## config.mk

```make
export PLATFORM = ihp-sg13g2
export DESIGN_NAME = serial_adder
export DESIGN_NICKNAME = d
export VERILOG_FILES = /design/src/rtl/serial_adder_pkg.sv /design/src/rtl/full_adder.sv /design/src/rtl/serial_adder.sv
export SDC_FILE = /design/constraint.sdc
export NUM_CORES = 1
export LEC_CHECK = 0
export ABC_AREA = 1
export BUFFER_PORTS_ARGS = -buffer_cell sg13g2_buf_4
export CORE_MARGIN = 20
export CORE_UTILIZATION = 45
export DETAILED_ROUTE_END_ITERATION = 8
export MAX_ROUTING_LAYER = Metal4
export PLACE_DENSITY_LB_ADDON = 0.3
export SYNTH_ARGS = -nofsm -noshare
export SYNTH_HDL_FRONTEND = slang
export SYNTH_HIERARCHICAL = 1
export SYNTH_SLANG_ARGS = --single-unit
export TNS_END_PERCENT = 1
```

## constraint.sdc

```tcl
create_clock -name clk -period 0.8 [get_ports clk]
set_clock_uncertainty 0.1 [all_clocks]
set_input_delay 0.04 -clock clk [delete_from_list [all_inputs] [get_ports clk]]
set_output_delay 0.04 -clock clk [all_outputs]
set_load 0.1 [all_outputs]
```

## src/rtl/serial_adder_pkg.sv

```systemverilog
//------------------------------------------------------------------------------
// serial_adder_pkg
// Shared types and helpers for the bit-serial adder.
// Revision: 1.0
//------------------------------------------------------------------------------
`default_nettype none

package serial_adder_pkg;

    typedef enum logic [1:0] {
        IDLE  = 2'd0,
        SHIFT = 2'd1,
        DONE  = 2'd2
    } sa_state_t;

    // Bit-counter width; WIDTH is at least 2, so this is never zero.
    function automatic int sa_cnt_width(input int width);
        return (width > 1) ? $clog2(width) : 1;
    endfunction

endpackage

`default_nettype wire

```

## src/rtl/full_adder.sv

```systemverilog
//------------------------------------------------------------------------------
// full_adder
// One-bit full adder cell used as the bit-slice of the serial adder.
// Revision: 1.0
//------------------------------------------------------------------------------
`default_nettype none

module full_adder (
    input  logic a,
    input  logic b,
    input  logic c_in,
    output logic sum,
    output logic c_out
);

    assign sum   = a ^ b ^ c_in;
    assign c_out = (a & b) | (a & c_in) | (b & c_in);

endmodule

`default_nettype wire

```

## src/rtl/serial_adder.sv

```systemverilog
//------------------------------------------------------------------------------
// serial_adder
// LSB-first bit-serial adder around one full_adder cell, valid/ready on both
// sides. Optional signed-overflow output enabled by SERIAL_ADDER_OVF_EN.
// Revision: 1.0
//------------------------------------------------------------------------------
`default_nettype none

module serial_adder
    import serial_adder_pkg::*;
#(
    parameter int WIDTH = 8
) (
    input  logic             clk,
    input  logic             rst,
    input  logic             in_valid,
    output logic             in_ready,
    input  logic [WIDTH-1:0] a,
    input  logic [WIDTH-1:0] b,
    input  logic             c_in_init,
    output logic             out_valid,
    input  logic             out_ready,
    output logic [WIDTH-1:0] sum,
    output logic             c_out
`ifdef SERIAL_ADDER_OVF_EN
    ,
    output logic             ovf
`endif
);

    localparam int CNT_W = sa_cnt_width(WIDTH);
    localparam logic [CNT_W-1:0] c_cnt_last = CNT_W'(WIDTH - 1);

    sa_state_t        r_state;
    logic             r_in_ready;
    logic             r_out_valid;
    logic [WIDTH-1:0] r_a_sh;
    logic [WIDTH-1:0] r_b_sh;
    logic [WIDTH-1:0] r_sum_sh;
    logic             r_carry;
    logic [CNT_W-1:0] r_cnt;
    logic [WIDTH-1:0] r_sum;
    logic             r_c_out;
`ifdef SERIAL_ADDER_OVF_EN
    logic             r_a_msb;
    logic             r_b_msb;
    logic             r_ovf;
`endif

    logic             w_fa_sum;
    logic             w_fa_c_out;
    logic [WIDTH-1:0] w_sum_next;

    full_adder u_fa (
        .a     (r_a_sh[0]),
        .b     (r_b_sh[0]),
        .c_in  (r_carry),
        .sum   (w_fa_sum),
        .c_out (w_fa_c_out)
    );

    // New sum bit enters at the MSB; after WIDTH shifts bit 0 holds the LSB.
    assign w_sum_next = {w_fa_sum, {(WIDTH-1){1'b0}}} | (r_sum_sh >> 1);

    always_ff @(posedge clk) begin
        if (rst) begin
            r_state     <= IDLE;
            r_in_ready  <= 1'b1;
            r_out_valid <= 1'b0;
            r_a_sh      <= '0;
            r_b_sh      <= '0;
            r_sum_sh    <= '0;
            r_carry     <= 1'b0;
            r_cnt       <= '0;
            r_sum       <= '0;
            r_c_out     <= 1'b0;
`ifdef SERIAL_ADDER_OVF_EN
            r_a_msb     <= 1'b0;
            r_b_msb     <= 1'b0;
            r_ovf       <= 1'b0;
`endif
        end else begin
            case (r_state)
                IDLE: begin
                    if (in_valid) begin
                        r_a_sh     <= a;
                        r_b_sh     <= b;
                        r_sum_sh   <= '0;
                        r_carry    <= c_in_init;
                        r_cnt      <= '0;
`ifdef SERIAL_ADDER_OVF_EN
                        r_a_msb    <= a[WIDTH-1];
                        r_b_msb    <= b[WIDTH-1];
`endif
                        r_in_ready <= 1'b0;
                        r_state    <= SHIFT;
                    end
                end
                SHIFT: begin
                    r_sum_sh <= w_sum_next;
                    r_a_sh   <= r_a_sh >> 1;
                    r_b_sh   <= r_b_sh >> 1;
                    r_carry  <= w_fa_c_out;
                    r_cnt    <= r_cnt + 1'b1;
                    if (r_cnt == c_cnt_last) begin
                        r_sum       <= w_sum_next;
                        r_c_out     <= w_fa_c_out;
`ifdef SERIAL_ADDER_OVF_EN
                        // w_fa_sum is the final sum MSB on this edge.
                        r_ovf       <= (r_a_msb == r_b_msb) && (w_fa_sum != r_a_msb);
`endif
                        r_out_valid <= 1'b1;
                        r_state     <= DONE;
                    end
                end
                DONE: begin
                    if (out_ready) begin
                        r_out_valid <= 1'b0;
                        r_in_ready  <= 1'b1;
                        r_state     <= IDLE;
                    end
                end
                default: begin
                    r_out_valid <= 1'b0;
                    r_in_ready  <= 1'b1;
                    r_state     <= IDLE;
                end
            endcase
        end
    end

    assign in_ready  = r_in_ready;
    assign out_valid = r_out_valid;
    assign sum       = r_sum;
    assign c_out     = r_c_out;
`ifdef SERIAL_ADDER_OVF_EN
    assign ovf       = r_ovf;
`endif

endmodule

`default_nettype wire
```

==> impl_metrics.ini <==
[yosys]
yosysTopAreaCellShare_pct = 51.9
synth.avg_cell_area_um2 = 15.5
ys_ff_latch = 40
yosys-top-cells-area = dfrbpq_1 52%, nor2b_1 7.4%, nand2_1 6.5%
synth_area_mm2 = 0.00378
yosys_warnings = 4
yosysSeqAreaShare_pct = 51.9
syn_inst = 244
synth_area_leader_cell = dfrbpq_1
synthDistinctLibCells = 23

[global_routing]
grt_max_degree = 9
grt_pass1_wl_mm = 11.2
grt_usage_pct = 7.98
overflow = 0
grt_pass1_vias = 1921
antenna_found_initial = 0

[cells_and_area]
fin_cells = 378
num-fill-cells = 399
final_cell_mix = 42 x buf_4, 40 x tiehi, 34 x dfrbpq_1
area_growth_pct = 42.4
final_common_cell = buf_4
drive_gt1_share_pct = 25.1
final_core_util_pct = 67.8
fin_nets = 395
multiInputGateArea_mm2 = 0.00157
antenna_cells = 0
stdcell_area_mm2 = 0.00538
seqCellArea_mm2 = 0.00197

[clocking]
h-tree-depth = 3
cts_tree = done
clockBufferDepth = 2
clock_latency_ps = 220
cts_buffers = 9
path_clk_slew_ps = 50
clock_sinks = 40
clockRootBuffer = buf_4

[floorplanning]
rows = 23
coreArea_mm2 = 0.00793
die-area_mm2 = 0.0173
io_pins = 32
die_w_um = 132
dieHeight_um = 132
start_util_pct = 47.6
nWellTaps = 0

[critical_path]
crit_arrival_ps = 990
end_kind = flop
worstRegToRegCells = 8
r2r-end = r_a_sh[3]$_SDFFE_PP0P_
criticalPathCategory = flop to flop
startpoint = r_state[1]$_SDFFE_PP0P_
r2r_start = r_state[1]$_SDFFE_PP0P_
reg2reg_slack_ps = -180
required_ps = 810
cp-start-kind = flop
crit_end = r_a_sh[3]$_SDFFE_PP0P_
path_max_fanout = 7

[status]
status = finished, violations left
violations = negative setup slack

[place]
placed_area_mm2 = 0.00470
port_buffers = 31
gp_congestion = 0.595
hpwl_mm = 4.99
dpl.cell_count = 344

[sta]
slew_violations = 0
setup_viol = 40
rsz0062_at_grt = yes
finalSetupTns_ps = -3300
timing.fmax_ghz = 1.02
final-hold-violation-count = 0
finalCriticalPeriod_ps = 983
whs_ps = 9.66
drv_fanout = 0
period_share_pct = 123
maxSlewHeadroom_pct = 93.5
tightest_slew_ps = 164
setup_ws_ps = -183

[drt]
wl_metal4_um = 169
postRouteAntennaNets = 0
drt-metal2-wl_mm = 4.19
via_per_inst = 4.84
dr_wl_metal3_mm = 2.69
wl_per_cell_um = 18.7
vias = 1829
dr.pass1.iters = 4
drc_errors = 0
dr.first_iter.drc_count = 102
wl_mm = 7.05

[run]
cap_violations = 0

[pwr]
leakage_uw = 0.197
power_density_mw_per_mm2 = 820
ir_worst_vdd_uv = 7020

[min_path]
hold_path_class = primary input to flop
hold_start = c_in_init
## synth_stat cells, drive strengths merged
master / count
dfrbpq: 40
nand2: 37
nor2b: 31
nor2: 30
a21oi: 25
o21ai: 18
inv: 16
nor3: 15
buf: 13
nand3: 13
nand2b: 2
and2: 1
or2: 1
tiehi: 1
xnor2: 1
## critical path: stages, from the launching register on
cell	delay, ps
dfrbpq_2	190
inv_2	40
nand2_2	60
buf_8	90
inv_8	40
buf_4	100
nor2b_1	40
nor3_1	130
nor2_1	80
## through the flow
stage	worst slack (ps)	total power, uW
2_1_floorplan	-75.2	3180
4_1_cts	-123	4370
3_3_place_gp	-104	3320
5_1_grt	-204	4570
3_5_place_dp	-149	3330
6_report	-183	4410
## area by class of cell
class | instances | share of cell area, %
sequential | 40 | 36.6
multi-input combinational | 174 | 29.2
timing repair buffer | 93 | 23.7
tie | 40 | 5.40
clock buffer | 15 | 3.24
inverter | 16 | 1.89
## sequential cells by signal (all words and copies together) (netlist names)
register / flops
r_carry: 1
r_a_sh: 8
sum: 8
r_cnt: 3
c_out: 1
in_ready: 1
out_valid: 1
r_sum_sh: 7
r_state: 2
r_b_sh: 8
## metal layers
metal	global-route usage [%]	part of all wire (%)	vias up
Metal1	-	-	1048
Metal2	15.6	59	745
Metal3	8.22	38	36
Metal4	0	2.4	0
Metal5	-	0	-
## worst min path at each step
| stage | cells after the start | end | slack, ps |
|---|---|---|---|
| finish | 4 | r_carry$_SDFFE_PP0P_ | 10 |
| global route | 4 | r_carry$_SDFFE_PP0P_ | 4 |
| CTS | 4 | r_carry$_SDFFE_PP0P_ | 3 |
| detailed placement | 2 | r_state[1]$_SDFFE_PP0P_ | 100 |
| global placement | 2 | r_state[0]$_SDFFE_PP0P_ | 100 |
| floorplan | 1 | r_sum_sh[7]$_SDFFE_PP0P_ | -7 |
## kinds of logic after synthesis
logic type                after synthesis  synth area share, %
and+or+nand+nor                       130                 28.4
AOI/OAI and AO/OA                      43                 10.6
DFF                                    40                 51.9
buffers and inverters                  29                 8.55
xor gates and xnor gates                1                0.384
other                                   1                0.192
## report_power, final
group | switching [uW] | total [uW] | internal, uW
combinational | 270 | 597 | 327
clock | 468 | 965 | 497
sequential | 37.4 | 2850 | 2810
total | 776 | 4410 | 3630
## what timing repair did
item	in CTS	in global routing
endpoints found under the hold margin	21	0
setup buffers	0	2
pin swaps	4	4
hold buffers	17	0
resized for setup	11	28
cloned	0	0
endpoints found under the setup margin	40	40
(Power assumes the default switching activity.)
